<file path="src/rtl/mux_nw_seq.sv">
// mux_nw_seq: registered N-input, W-bit mux with an internal static/counting/LFSR select.
// Define MUX_PARITY_EN to add a registered parity output alongside q.
module mux_nw_seq #(
  parameter int WIDTH = 4,
  parameter int NUM_IN = 4,
  parameter int INVERT = 1,
  localparam int SEL_W = $clog2(NUM_IN)
) (
  input  logic                    clk,
  input  logic                    rst,
  input  logic                    en,
  input  logic [1:0]              mode,
  input  logic                    sel_load,
  input  logic [SEL_W-1:0]        sel_in,
  input  logic [NUM_IN*WIDTH-1:0] din,
`ifdef MUX_PARITY_EN
  output logic                    parity,
`endif
  output logic [WIDTH-1:0]        q,
  output logic [SEL_W-1:0]        sel_out,
  output logic                    valid
);
  logic [SEL_W-1:0] sel;
  logic [7:0] lfsr, lfsr_next;
  logic [WIDTH-1:0] ch [NUM_IN];
  logic [WIDTH-1:0] q_next;
  logic cap;
  for (genvar i = 0; i < NUM_IN; i++) begin : g_ch
    assign ch[i] = din[i*WIDTH +: WIDTH];
  end
  assign q_next = (INVERT != 0) ? ~ch[sel] : ch[sel];
  assign cap = en && mode != 2'b11;
  // Galois right-shift, taps 8'hB8; never reaches zero from the nonzero seed
  assign lfsr_next = {1'b0, lfsr[7:1]} ^ (lfsr[0] ? 8'hB8 : 8'h00);
  assign sel_out = sel;
  always_ff @(posedge clk or posedge rst)
    if (rst) begin
      q <= '0;
      sel <= '0;
      lfsr <= 8'hA5;
      valid <= 1'b0;
    end else begin
      valid <= cap;
      if (cap) q <= q_next;
      if (en && mode == 2'b10) lfsr <= lfsr_next;
      if (en) sel <= sel_load ? sel_in : mode == 2'b01 ? sel + 1'b1 : mode == 2'b10 ? lfsr_next[SEL_W-1:0] : sel;
    end
`ifdef MUX_PARITY_EN
  always_ff @(posedge clk or posedge rst)
    if (rst) parity <= 1'b0;
    else if (cap) parity <= ^q_next;
`endif
endmodule

</file>
<file path="config.mk">
export PLATFORM = asap7
export DESIGN_NAME = mux_nw_seq
export DESIGN_NICKNAME = d
export VERILOG_FILES = /design/src/rtl/mux_nw_seq.sv
export SDC_FILE = /design/constraint.sdc
export NUM_CORES = 1
export LEC_CHECK = 0
export BUFFER_PORTS_ARGS = -buffer_cell BUFx2_ASAP7_75t_R
export CAP_MARGIN = 20
export CORE_MARGIN = 1
export CORE_UTILIZATION = 47
export CORNER = WC
export DETAILED_ROUTE_END_ITERATION = 12
export PLACE_DENSITY = 0.78
export SLEW_MARGIN = 20
export SYNTH_ARGS = -nofsm -noshare
export SYNTH_HDL_FRONTEND = slang
export SYNTH_SLANG_ARGS = --single-unit
</file>
<file path="constraint.sdc">
# times in ps, capacitances in fF
create_clock -name clk -period 280 [get_ports clk]
set_clock_uncertainty 20 [all_clocks]
set_input_delay 56 -clock clk [delete_from_list [all_inputs] [get_ports clk]]
set_output_delay 56 -clock clk [all_outputs]
set_load 1 [all_outputs]
</file>
<file path="asap7_excerpts/config.mk">
# Excerpt of asap7/config.mk
# A value set with ?= is a default, which the design's own settings replace.
export DONT_USE_CELLS          = *x1p*_ASAP7* *xp*_ASAP7*
export DONT_USE_CELLS          += SDF* ICG*
export IO_PLACER_H             ?= M4
export IO_PLACER_V             ?= M5
export MIN_ROUTING_LAYER       ?= M2
export MIN_CLK_ROUTING_LAYER   ?= M4
export MAX_ROUTING_LAYER       ?= M7
</file>
<file path="asap7_excerpts/tech.lef">
# Excerpt of asap7/lef/asap7_tech_1x_201209.lef
LAYER M1
  TYPE ROUTING ;
  DIRECTION VERTICAL ;
  PITCH 0.036 ;
  WIDTH 0.018 ;
END M1
LAYER M2
  TYPE ROUTING ;
  DIRECTION HORIZONTAL ;
  WIDTH 0.018 ;
  PITCH 0.045 0.036 ;
END M2
LAYER M3
  TYPE ROUTING ;
  DIRECTION VERTICAL ;
  PITCH 0.036 ;
  WIDTH 0.018 ;
END M3
LAYER M4
  TYPE ROUTING ;
  DIRECTION HORIZONTAL ;
  PITCH 0.048 ;
  WIDTH 0.024 ;
END M4
LAYER M5
  TYPE ROUTING ;
  DIRECTION VERTICAL ;
  PITCH 0.048 ;
  WIDTH 0.024 ;
END M5
LAYER M6
  TYPE ROUTING ;
  DIRECTION HORIZONTAL ;
  PITCH 0.064 ;
  WIDTH 0.032 ;
END M6
LAYER M7
  TYPE ROUTING ;
  DIRECTION VERTICAL ;
  PITCH 0.064 ;
  WIDTH 0.032 ;
  TYPE ROUTING ;
  DIRECTION VERTICAL ;
END M7
# Excerpt of asap7/lef/asap7sc7p5t_28_R_1x_220121a.lef
SITE asap7sc7p5t
  CLASS CORE ;
  SIZE 0.054 BY 0.270 ;
END asap7sc7p5t
</file>
<file path="asap7_excerpts/setRC.tcl">
# Excerpt of asap7/setRC.tcl
# Resistance in kohm and capacitance in fF, per um of wire. Final timing uses extracted values instead.
set_layer_rc -layer M2 -resistance 4.62311E-02 -capacitance 1.84542E-01
set_layer_rc -layer M3 -resistance 3.63251E-02 -capacitance 1.53955E-01
set_layer_rc -layer M4 -resistance 2.03083E-02 -capacitance 1.89434E-01
set_layer_rc -layer M5 -resistance 1.93005E-02 -capacitance 1.71593E-01
set_layer_rc -layer M6 -resistance 1.18619E-02 -capacitance 1.76146E-01
set_layer_rc -layer M7 -resistance 1.25311E-02 -capacitance 1.47030E-01
set_wire_rc -signal -resistance 3.23151E-02 -capacitance 1.73323E-01
set_wire_rc -clock -resistance 5.13971E-02 -capacitance 1.44549E-01
</file>
<file path="asap7_excerpts/cells.lib">
/* Parts of the Liberty data used for synthesis and timing (excerpt, values as in the source). It
   holds, for a selection of cell families, the type with the most total area after synthesis (run
   1). It also covers part of the worst setup path after layout (run 1). Some of that path's arcs
   have their delay table, in full. Units and nominal conditions, the same in each file, are given
   once. Other cells, attributes and tables are omitted. */
/* asap7/lib/NLDM/asap7sc7p5t_INVBUF_RVT_SS_nldm_220122.lib.gz */
library (asap7sc7p5t_INVBUF_RVT_SS_nldm_211120) {
  delay_model : table_lookup;
  capacitive_load_unit (1,ff);
  leakage_power_unit : "1pW";
  time_unit : "1ps";
  voltage_unit : "1V";
  nom_temperature : 100;
  nom_voltage : 0.63;
  operating_conditions (PVT_0P63V_100C) {
    process : 1;
    temperature : 100;
    voltage : 0.63;
  }
  lu_table_template (delay_template_7x7_x1) {
    variable_1 : input_net_transition;
    variable_2 : total_output_net_capacitance;
  }
  cell (BUFx6f_ASAP7_75t_R) {
    area : 0.1458;
    pin (Y) {
      direction : output;
      function : "A";
      max_capacitance : 184.32;
      timing () {
        related_pin : "A";
        timing_sense : positive_unate;
        timing_type : combinational;
        cell_rise (delay_template_7x7_x1) {
          index_1 ("5, 10, 20, 40, 80, 160, 320");
          index_2 ("2.88, 5.76, 11.52, 23.04, 46.08, 92.16, 184.32");
          values ( \
            "20.5335, 24.3213, 31.0418, 43.7513, 68.6791, 118.332, 217.476", \
            "22.4354, 26.2877, 32.9521, 45.683, 70.6435, 120.283, 219.439", \
            "26.0903, 29.8465, 36.5101, 49.2132, 74.2049, 123.891, 223.056", \
            "32.6793, 36.4116, 43.1712, 55.8653, 80.8319, 130.511, 229.672", \
            "41.9632, 45.89, 52.7456, 65.4894, 90.5078, 140.126, 239.295", \
            "55.0518, 59.2984, 66.3618, 79.146, 104.113, 153.693, 252.871", \
            "72.2747, 77.3622, 84.9622, 97.9026, 122.668, 172.183, 271.924" \
          );
        }
      }
    }
    pin (A) {
      direction : input;
      capacitance : 1.11924;
    }
  }
  cell (INVx1_ASAP7_75t_R) {
    area : 0.04374;
    leakage_power () {
      value : 707.158;
    }
    pin (Y) {
      direction : output;
      function : "!A";
      max_capacitance : 46.08;
    }
    pin (A) {
      direction : input;
      capacitance : 0.578766;
    }
  }
  cell (INVx4_ASAP7_75t_R) {
    area : 0.08748;
    pin (Y) {
      direction : output;
      function : "!A";
      max_capacitance : 184.32;
      timing () {
        related_pin : "A";
        timing_sense : negative_unate;
        timing_type : combinational;
        cell_rise (delay_template_7x7_x1) {
          index_1 ("5, 10, 20, 40, 80, 160, 320");
          index_2 ("2.88, 5.76, 11.52, 23.04, 46.08, 92.16, 184.32");
          values ( \
            "9.30112, 14.0842, 23.317, 41.8386, 78.8539, 152.86, 300.86", \
            "11.1185, 15.8046, 25.1258, 43.6477, 80.6309, 154.612, 302.613", \
            "14.5135, 19.4828, 28.7898, 47.4417, 84.4313, 158.437, 306.26", \
            "19.2144, 26.0585, 36.3191, 54.8211, 92.11, 166.13, 314.061", \
            "25.3503, 34.9555, 49.2317, 70.1159, 106.984, 180.638, 328.333", \
            "33.1468, 46.2314, 66.203, 95.5096, 137.691, 211.106, 358.591", \
            "42.8763, 61.0605, 88.4635, 128.598, 187.184, 272.361, 420.526" \
          );
        }
      }
    }
    pin (A) {
      direction : input;
      capacitance : 2.17094;
    }
  }
}
/* asap7/lib/NLDM/asap7sc7p5t_OA_RVT_SS_nldm_211120.lib.gz */
library (asap7sc7p5t_OA_RVT_SS_nldm_211120) {
  cell (OA211x2_ASAP7_75t_R) {
    area : 0.11664;
    leakage_power () {
      value : 2244.72;
    }
    pin (Y) {
      direction : output;
      function : "(A1 * B * C) + (A2 * B * C)";
      max_capacitance : 92.16;
    }
    pin (A1) {
      direction : input;
      capacitance : 0.452518;
    }
    pin (A2) {
      direction : input;
      capacitance : 0.481403;
    }
    pin (B) {
      direction : input;
      capacitance : 0.364942;
    }
    pin (C) {
      direction : input;
      capacitance : 0.375156;
    }
  }
}
/* asap7/lib/NLDM/asap7sc7p5t_SEQ_RVT_SS_nldm_220123.lib */
library (asap7sc7p5t_SEQ_RVT_SS_nldm_220123) {
  lu_table_template (delay_template_7x7) {
    variable_1 : input_net_transition;
    variable_2 : total_output_net_capacitance;
  }
  cell (DFFASRHQNx1_ASAP7_75t_R) {
    area : 0.37908;
    leakage_power () {
      value : 4004.39;
    }
    pin (QN) {
      direction : output;
      function : "IQN";
      max_capacitance : 46.08;
      timing () {
        related_pin : "CLK";
        timing_sense : non_unate;
        timing_type : rising_edge;
        cell_fall (delay_template_7x7) {
          index_1 ("5, 10, 20, 40, 80, 160, 320");
          index_2 ("0.72, 1.44, 2.88, 5.76, 11.52, 23.04, 46.08");
          values ( \
            "80.3453, 89.6984, 103.894, 124.444, 157.11, 215.258, 327.35", \
            "82.1774, 91.5516, 105.75, 126.286, 158.988, 217.08, 329.112", \
            "85.879, 95.2297, 109.433, 129.978, 162.66, 220.817, 332.963", \
            "92.7843, 102.134, 116.347, 136.878, 169.595, 227.733, 339.94", \
            "103.8, 113.186, 127.4, 147.952, 180.674, 238.76, 350.848", \
            "119.48, 128.851, 143.06, 163.615, 196.357, 254.443, 366.515", \
            "141.763, 151.05, 165.217, 185.76, 218.484, 276.574, 388.898" \
          );
        }
      }
    }
    pin (CLK) {
      direction : input;
      capacitance : 0.433982;
    }
    pin (D) {
      direction : input;
      capacitance : 0.527811;
    }
    pin (RESETN) {
      direction : input;
      capacitance : 0.704025;
    }
    pin (SETN) {
      direction : input;
      capacitance : 1.02641;
    }
    ff (IQN,IQNN) {
      clear : "!SETN";
      clocked_on : "CLK";
      next_state : "!D";
      preset : "!RESETN";
    }
  }
}
</file>
* The excerpt's cells in the synthesized netlist (run 1)
** Instances and area
- DFFASRHQNx1 :: count 15, total area 5.686 um2
- OA211x2 :: count 8, total area 0.933 um2
- INVx1 :: count 20, total area 0.875 um2
- INVx4 :: count 1, total area 0.087 um2
- types not in the excerpt (19) :: count 60, total area 6.459 um2
- total :: count 104, total area 14.041 um2

* Slew, load and delay along the final worst setup path (run 1)
With extracted wires. A load is pins plus wire; the timer also models wire resistance, so a delay can differ from the table's value at that load.
** Launch
- Kind :: register to output
- Clock arrival at the launching flip-flop :: 64.0 ps
** Arcs
- DFFASRHQNx1 :: pins CLK -> QN, transitions rise -> fall, wire delay to the input 0.0 ps, slew at the input 44.6 ps, load capacitance 1.25 fF, arc delay 100.9 ps, arrival at the output 164.9 ps
- BUFx6f :: pins A -> Y, transitions fall -> fall, wire delay to the input 0.1 ps, slew at the input 41.8 ps, load capacitance 4.57 fF, arc delay 38.0 ps, arrival at the output 203.0 ps
- INVx4 :: pins A -> Y, transitions fall -> rise, wire delay to the input 0.4 ps, slew at the input 16.1 ps, load capacitance 2.09 fF, arc delay 11.8 ps, arrival at the output 215.1 ps
- BUFx6f :: pins A -> Y, transitions rise -> rise, wire delay to the input 0.2 ps, slew at the input 12.3 ps, load capacitance 1.77 fF, arc delay 21.8 ps, arrival at the output 237.1 ps
- BUFx6f :: pins A -> Y, transitions rise -> rise, wire delay to the input 0.1 ps, slew at the input 10.5 ps, load capacitance 1.18 fF, arc delay 20.4 ps, arrival at the output 257.6 ps
** End of the path
- Arrival time :: 257.7 ps
- Required time :: 204.0 ps
- Path slack :: -53.7 ps

==> results.json, run 1 <==
{
  "status": "finished, violations left",
  "violations": "setup timing",
  "viasPerCell": 5.421,
  "syn_area_um2": 14.04,
  "drc_errors": 0,
  "power_frac_clock": 0.181,
  "first_iter_violations": 12,
  "grt_usage": 0.06372,
  "drive_gt1_frac": 0.5088,
  "ys_seq_elements": 15,
  "final_cell_mix": "BUFx2 (41), INVx1 (19), DFFASRHQNx1 (15), TIEHIx1 (15), NAND2x1 (10)",
  "dpl.hpwl_um": 214.6,
  "core_area_um2": 27.70,
  "hold_slack_ps": 6.993,
  "total_power_uw": 204.1,
  "path_cells": "BUFx6f -> INVx4 -> BUFx6f -> BUFx6f",
  "final_common_cell": "BUFx2",
  "wl_m4_um": 24,
  "max_cap_violations": 0,
  "switching_share": 0.2987,
  "setup-violations-final": 11,
  "period_minus_slack_ps": 333.7,
  "relSlewSlack": 0.7089,
  "p_leak_uw": 0.2016,
  "initial_core_util": 0.5069,
  "crit_slowest_cell": "DFFASRHQNx1",
  "wirelength_um": 279,
  "nFillCells": 151,
  "path_max_fanout": 2,
  "worst_setup_path_start_kind": "register",
  "rsz0062_at_grt": "true",
  "required_ps": 204,
  "crit_arrival_ps": 258,
  "max_freq_mhz": 2997,
  "drt_first_pass_iters": 2,
  "finalSetupTns_ps": -339.3,
  "worstHoldPathType": "in -> async",
  "ios": 31,
  "ff_latch_area_um2": 5.686,
  "crit_path_end_kind": "output port",
  "grt.overflow.total": 0,
  "core.rowCount": 19,
  "cts_root_buf": "BUFx2",
  "wl_m3_um": 143,
  "fin_crit_sh": 1.192,
  "grt_pass1_wl_um": 475,
  "die_height_um": 7.465,
  "avgSynthCellArea_um2": 0.1350,
  "switchingPower_uw": 60.95,
  "path_clk_slew_ps": 45,
  "worst_slack_ps": -53.71,
  "pwr-share-seq": 0.379,
  "vias": 1133,
  "wl_per_cell_um": 1.335,
  "multi_input_area_um2": 6.590,
  "power_density_nw_per_um2": 10150,
  "gp_congestion": 0.4676,
  "peakVddDrop_mv": 5.413,
  "first_global_vias": 1121,
  "numCtsBuffers": 3,
  "hold_violations": 0,
  "crit_type": "reg -> out",
  "area_delta_synth_final_pct": 43.19,
  "yosys.cell_types.count": 23,
  "nets": 196,
  "cts_sinks": 15,
  "dpl_cell_area_um2": 18.44,
  "synthCells": 104,
  "clockBufferDepth": 2,
  "slowest_delay_ps": 101,
  "wl_m2_um": 88,
  "yosysWarnings": 1,
  "fp.dieW_um": 7.465,
  "cts_tree": "done",
  "die_area_um2": 55.73,
  "worst_slew_pin_slew_ps": 93.15,
  "maxSlewViolCount": 0,
  "synth-seq-area-share": 0.4050,
  "critPathBufInv": 4,
  "ant_nets": 0,
  "clkLatencyLatePin_ps": 64,
  "port-buffer-count": 30,
  "crit_family": "flip-flops",
  "dp_worst_setup_slack_ps": -37.15,
  "crit_path_frequent_cell": "BUFx6f",
  "stdcell_area_um2": 20.11,
  "htree_levels": 1,
  "p_int_uw": 142.9,
  "num_antenna_cells": 0,
  "grt_max_degree": 17,
  "pwr-share-comb": 0.440
}
cell type report:
class | instances | share of cell area
Clock buffer | 4 | 0.02103
Timing Repair Buffer | 53 | 0.2292
Multi-Input combinational cell | 62 | 0.3278
Tap cell | 38 | 0.05511
Inverter | 22 | 0.05149
Tie cell | 15 | 0.03263
Sequential cell | 15 | 0.2828
repair_timing:
action                                  4_1_cts  5_1_grt
resized for setup                            13        2
setup buffers                                 7        3
endpoints found under the setup margin       11       12
endpoints found under the hold margin         5        0
hold buffers                                  1        0
pin swaps                                     1        5
registers in the layout (all words and copies together) (netlist names):
signal	cells
q	4
sel_out	2
valid	1
lfsr	8
worst register-to-register path: stages, from the launching register on:
cell and delay, ps:
DFFASRHQNx1 101, BUFx6f 38, BUFx12f 28, XNOR2x1 30
AND4x1 24, AO221x1 50, AOI21x1 19
Yosys cell counts:
cell type	instances	share of area
INVx2	1	0.0042
TIEHIx1	1	0.0031
AO21x1	2	0.012
BUFx3	2	0.012
INVx4	1	0.0062
AND4x1	1	0.0073
XNOR2x1	1	0.012
AOI21x1	6	0.050
AND3x1	3	0.019
AND2x2	5	0.031
OAI21x1	1	0.0083
XOR2x2	4	0.046
AOI211x1	1	0.012
AO221x1	1	0.010
DFFASRHQNx1	15	0.40
INVx1	20	0.062
NAND2x1	10	0.062
OR3x1	7	0.044
NAND2x2	1	0.010
NOR2x1	2	0.012
OA21x2	9	0.065
BUFx12f	2	0.037
OA211x2	8	0.066
through the flow:
step,utilization,cells
2_1_floorplan,-,118
3_3_place_gp,0.6658,194
3_5_place_dp,0.6658,194
4_1_cts,0.7132,206
5_1_grt,0.7258,209
6_report,0.7258,209
metal layers:
layer  global-route usage  vias to the layer above  share of wire
M2                 0.1234                      590           0.32
M3                 0.1327                       71           0.51
M7                      0                        -              0
M4                0.01957                       20          0.086
M1                      -                      452              -
M6                      0                        0              0
M5                0.03622                        0          0.079
power by group through the flow:
stage | Sequential (uW) | Combinational, uW | Clock, uW
3_3_place_gp | 78.1 | 74.6 | 0
6_report | 77.3 | 89.9 | 36.9
5_1_grt | 78.3 | 94.4 | 39.0
2_1_floorplan | 77.1 | 60.6 | 0
4_1_cts | 77.2 | 86.0 | 37.3
3_5_place_dp | 78.7 | 75.6 | 0
path summary, 6_finish.rpt:
kind,from,end,slack (ps),depth (start not counted)
min in group clk,sel_load,sel_out[0],8,3
setup reg to reg,sel_out[0],sel_out[1],-51,6
setup / recovery,sel_out[0],sel_out[0],-54,4
hold reg to reg,lfsr[7],lfsr[7],64,1
hold / removal,rst,lfsr[6],7,3
max in group asynchronous,rst,lfsr[1],126,4
cells by family after synthesis:
group                  share of synthesized area
AND/OR/NAND/NOR                           0.1859
AO/OA/AOI/OAI                             0.2253
buffers and inverters                     0.1225
flip-flops                                0.4050
XOR/XNOR                                 0.05815
other                                   0.003115
Note: power is estimated with default switching activity, not from simulation.
==> run 2: changes to the inputs <==
Settings changed: ABC_AREA set to 1, PLACE_DENSITY 0.78 to 0.77.
==> run 2 against run 1 <==
The flow still finishes with violations (setup timing); highest routed layer unchanged; largest power group unchanged; via count increased by 2.5%; synthesized cell count unchanged; count of clock-buffer cells in the layout unchanged; maximum frequency increased by 3.4%.
==> results.json, run 2 <==
{
  "grt.overflow.total": 0,
  "path_clk_slew_ps": 45,
  "crit_arrival_ps": 247,
  "multi_input_area_um2": 7.305,
  "yosys.cell_types.count": 23,
  "rsz0062_at_grt": "true",
  "path_max_fanout": 2,
  "wl_m4_um": 27,
  "synth-main-ff-cell": "DFFASRHQNx1",
  "viasPerCell": 5.253,
  "setup-violations-final": 12,
  "synthCells": 104,
  "num_antenna_cells": 0,
  "vias": 1161,
  "syn_area_um2": 14.42,
  "final_cell_mix": "BUFx2 (47), DFFASRHQNx1 (15), TIEHIx1 (15)",
  "cts_sinks": 15,
  "max_cap_violations": 0,
  "core.rowCount": 20,
  "cts_tree": "done",
  "worstHoldPathType": "in -> reg",
  "ff_latch_area_um2": 5.686,
  "ant_nets": 0,
  "core_area_um2": 29.74,
  "finalSetupTns_ps": -222.7,
  "period_minus_slack_ps": 322.7,
  "synth_top_area_cell": "DFFASRHQNx1",
  "maxSlewViolCount": 0,
  "largest_reg_flops": 8,
  "nFillCells": 150,
  "ys_seq_elements": 15,
  "final_cells": 221,
  "wl_m2_um": 104,
  "synth_area_leaders": "DFFASRHQNx1 (39%), OAI21x1 (11%), NOR2x1 (9.1%), AOI21x1 (8.9%), INVx1 (3.9%)",
  "yosysTopAreaCellShare": 0.3943,
  "dp_cells": 202,
  "top_register": "lfsr",
  "first_global_vias": 1149,
  "hold_violations": 0,
  "p_leak_uw": 0.2156,
  "worst_slack_ps": -42.70,
  "nets": 206,
  "initial_core_util": 0.4848,
  "synth-seq-area-share": 0.3943,
  "final_common_cell": "BUFx2",
  "yosysWarnings": 1,
  "max_freq_mhz": 3099,
  "violations": "setup timing",
  "first_iter_violations": 3,
  "fp.dieW_um": 7.538,
  "wirelength_um": 317,
  "top_layer": "M5",
  "drc_errors": 0,
  "async_flop_share": 1.000,
  "fin_crit_sh": 1.152,
  "area_delta_synth_final_pct": 50.15,
  "required_ps": 204,
  "drive_gt1_frac": 0.4917,
  "die_area_um2": 56.82,
  "wl_per_cell_um": 1.434,
  "gp_congestion": 0.4581,
  "die_height_um": 7.538,
  "worst_setup_path_start_kind": "register",
  "crit_type": "reg -> out",
  "numCtsBuffers": 3,
  "power_density_nw_per_um2": 9847,
  "worst_slew_pin_slew_ps": 182.0,
  "ios": 31,
  "clkLatencyLatePin_ps": 65,
  "htree_levels": 1,
  "peakVddDrop_mv": 5.492,
  "port-buffer-count": 30,
  "cts_root_buf": "BUFx2",
  "relSlewSlack": 0.4313,
  "post-route-util": 0.7279,
  "drt_first_pass_iters": 2,
  "yosys-top-cells-count": "DFFASRHQNx1 (15), NOR2x1 (15), OAI21x1 (14), INVx1 (13), AOI21x1 (11)",
  "wl_m3_um": 168,
  "grt_max_degree": 13,
  "clockBufferDepth": 2,
  "grt_usage": 0.07396,
  "avgSynthCellArea_um2": 0.1387,
  "status": "finished, violations left",
  "grt_pass1_wl_um": 528,
  "crit_path_end_kind": "output port",
  "dpl.hpwl_um": 227.6
}
## run 2: cell count changes in the layout (fill, tap and decap cells not counted), moves of 5 or more
cell	before	now
OA211x2	8	0
NOR2x1	2	13
BUFx2	41	47
AOI21x1	6	11
OAI21x1	1	14
OR3x1	7	0
OA21x2	9	3
INVx1	19	13
NAND2x1	10	2
## run 2: path summary, 6_finish.rpt
kind                             from          to  slack (ps)  depth (start not counted)
max                        sel_out[1]  sel_out[1]         -43                          3
min                            din[8]        q[0]         0.4                          4
max reg2reg                sel_out[1]        q[2]         -32                          5
min reg2reg                   lfsr[2]     lfsr[2]          80                          1
max in group asynchronous         rst       valid         119                          3
min in group asynchronous         rst     lfsr[3]           5                          2
## run 2: area by class of cell
class / count / area share
sequential: 15 / 0.2626
inverter: 18 / 0.04310
multi-input combinational: 65 / 0.3374
timing repair buffer: 64 / 0.2532
clock buffer: 4 / 0.01953
tap: 40 / 0.05387
tie: 15 / 0.03030
## run 2: metrics by stage
| step | setup WS (ps) | hold WS, ps | total power (uW) | area [um^2] |
|---|---|---|---|---|
| 3_5_place_dp | -28.54 | 62.40 | 156.4 | 19.27 |
| 3_3_place_gp | -20.97 | 61.49 | 154.5 | 19.27 |
| 4_1_cts | -38.29 | 1.814 | 207.6 | 21.17 |
| 2_1_floorplan | 2.044 | 54.80 | 134.9 | 15.06 |
| 6_report | -42.70 | 0.3858 | 213.2 | 21.65 |
| 5_1_grt | -51.65 | -0.9007 | 220.8 | 21.65 |
## run 2: cell families after synthesis
kind of cell / count (synthesis) / share of synthesized area
compound gates: 38 / 0.2973
xor+xnor: 3 / 0.03337
buf+inv: 23 / 0.1132
flops: 15 / 0.3943
other cells: 1 / 0.003033
simple gates: 24 / 0.1587
## run 2: power breakdown
group / internal [uW] / switching [uW] / total (uW)
logic: 58.2 / 44.2 / 103
registers: 62.4 / 10.9 / 73.3
clock network: 20.3 / 17.1 / 37.4
## run 2: routing by layer
layer | vias to the layer above | GRT usage
M7 | - | 0
M6 | 0 | 0
M5 | 0 | 0.03891
M4 | 20 | 0.02085
M3 | 60 | 0.1590
M2 | 613 | 0.1420
M1 | 468 | -
## run 2: worst max-delay path, cell delays in order (launching register included)
cell and delay [ps]:
DFFASRHQNx1 113, INVx3 21, BUFx6f 26, BUFx6f 20
## run 2: timing repair
item / CTS / global route
setup buffers: 11 / 2
setup endpoints to repair: 13 / 13
pin swaps: 7 / 3
resized for setup: 24 / 2
endpoints found under the hold margin: 0 / 2
cloned: 0 / 0
hold buffers: 0 / 2
==> run 3: changes to the inputs <==
Settings changed: CORE_MARGIN 1 to 2.5, CORE_UTILIZATION 47 to 49, CTS_BUF_LIST set to BUFx4_ASAP7_75t_R BUFx8_ASAP7_75t_R, PLACE_DENSITY 0.77 to 0.8.
==> run 3 against run 2 <==
Power down 3.3%; the run still ends with setup timing unresolved; cell count is 0.90% higher; largest cell class unchanged; critical path depth stayed put; utilization grew 5.7 points.
==> results.json, run 3 (synthesis gave the netlist of run 2 again) <==
{
  "status": "finished, violations left",
  "violations": "setup timing",
  "nets": 210,
  "maxSlewViolCount": 0,
  "crit_path_end_kind": "output port",
  "cts_tree": "done",
  "core_area_um2": 27.43,
  "grt_usage": 0.03872,
  "grt.overflow.total": 0,
  "worst_slack_ps": -49.41,
  "gp_congestion": 0.4601,
  "p_int_uw": 134.5,
  "port-buffer-count": 30,
  "largest_reg_flops": 8,
  "fin_crit_sh": 1.176,
  "nFillCells": 132,
  "htree_levels": 1,
  "wirelength_um": 343,
  "numCtsBuffers": 3,
  "worst_slew_pin_slew_ps": 153.1,
  "max_freq_mhz": 3036,
  "dpl_cell_area_um2": 19.23,
  "period_minus_slack_ps": 329.4,
  "final_cell_mix": "BUFx2 (48), DFFASRHQNx1 (15), TIEHIx1 (15)",
  "peakVddDrop_mv": 4.987,
  "grt_pass1_wl_um": 547,
  "drive_gt1_frac": 0.4919,
  "rsz0062_at_grt": "true",
  "first_global_vias": 1145,
  "clockBufferDepth": 2,
  "switching_share": 0.3465,
  "m3_usage": 0.07699,
  "ant_nets": 0,
  "die_height_um": 10.42,
  "dp_worst_setup_slack_ps": -26.08,
  "cts_sinks": 15,
  "ios": 31,
  "viasPerCell": 5.166,
  "use_m4": 0.01280,
  "area_delta_synth_final_pct": 49.24,
  "cts_root_buf": "BUFx4",
  "pwr-share-seq": 0.355,
  "core.rowCount": 19,
  "switchingPower_uw": 71.43,
  "power_frac_clock": 0.171,
  "grt.busiest_layer": "M3",
  "initial_core_util": 0.5258,
  "path_max_fanout": 2,
  "final_common_cell": "BUFx2",
  "drt_first_pass_iters": 2,
  "num_antenna_cells": 0,
  "clkLatencyLatePin_ps": 73,
  "fp.dieW_um": 10.42,
  "worst_setup_path_start_kind": "register",
  "finalSetupTns_ps": -295.2,
  "stdcell_area_um2": 21.52,
  "drc_errors": 0,
  "grtUsagem2": 0.07663,
  "p_leak_uw": 0.2136,
  "pwr-share-comb": 0.474,
  "dpl.hpwl_um": 261.1,
  "max_cap_violations": 0,
  "wl_per_cell_um": 1.538,
  "first_iter_violations": 3,
  "crit_arrival_ps": 253,
  "power_density_nw_per_um2": 9580,
  "r2r_slack_ps": -41,
  "die_area_um2": 108.7,
  "relSlewSlack": 0.5216,
  "grt_max_degree": 11,
  "top_register": "lfsr",
  "required_ps": 204,
  "path_clk_slew_ps": 32,
  "hold_violations": 0,
  "vias": 1152,
  "setup-violations-final": 13,
  "crit_type": "reg -> out",
  "worstHoldPathType": "in -> reg"
}
[run 3: cell count changes in the layout (fill, tap and decap cells not counted)]
cell | previous run | this run
BUFx10 | 1 | 0
BUFx2 | 47 | 48
BUFx3 | 11 | 14
BUFx4 | 0 | 3
BUFx6f | 9 | 6
INVx2 | 2 | 1
INVx4 | 2 | 4
NAND3x1 | 0 | 1
NAND3x2 | 1 | 0
NOR2x1 | 13 | 14
NOR2x2 | 2 | 1
[run 3: final cells by class]
cell class | count | area (um^2) | area share
clock buffers | 3 | 0.3062 | 0.01423
clock inverters | 1 | 0.08748 | 0.004065
multi-input cells | 65 | 7.115 | 0.3306
tie cells | 15 | 0.6561 | 0.03049
inverters | 18 | 0.9623 | 0.04472
well taps | 38 | 1.108 | 0.05149
flip-flops and latches | 15 | 5.686 | 0.2642
repair buffers | 68 | 5.599 | 0.2602
[run 3: metal layers]
| metal | part of all wire | wire [um] |
|---|---|---|
| M3 | 0.50 | 170 |
| M7 | 0 | 0 |
| M4 | 0.090 | 31 |
| M5 | 0.076 | 26 |
| M6 | 0 | 0 |
| M2 | 0.34 | 115 |
[run 3: per-stage QoR]
stage,hold slack (ps),cells,total power (uW),utilization
floorplan,54.80,118,134.9,-
global placement,62.47,200,153.7,0.7012
detailed placement,62.46,200,155.0,0.7012
CTS,1.852,220,200.6,0.7682
global route,1.402,223,213.9,0.7847
finish,1.339,223,206.2,0.7847
[run 3: final timing paths]
path | end | cells after the start | startpoint
max in group asynchronous | lfsr[4] | 4 | rst
worst min register to register | lfsr[6] | 2 | lfsr[7]
worst max-delay path | sel_out[0] | 3 | sel_out[0]
worst max register to register | q[2] | 6 | sel_out[0]
min in group asynchronous | q[0] | 3 | rst
worst min-delay path | q[1] | 4 | din[5]
[run 3: worst max-delay path, stage by stage (launching register included)]
cell and delay (ps):
DFFASRHQNx1 101, BUFx3 43, INVx4 14, BUFx6f 22
[run 3: power groups by stage]
stage	combinational [uW]	sequential (uW)	clock (uW)
final	97.7	73.3	35.2
after global routing	103	74.1	37.3
after CTS	92.6	73.2	34.8
after detailed placement	79.7	75.4	0
after global placement	78.6	75.1	0
after floorplan	61.7	73.1	0
[run 3: repair_timing]
action / in CTS / in global routing
endpoints found under the setup margin: 12 / 13
gates resized for setup: 14 / 8
endpoints found under the hold margin: 9 / 0
hold buffers: 7 / 0
pin swaps: 4 / 1
setup buffers: 9 / 3
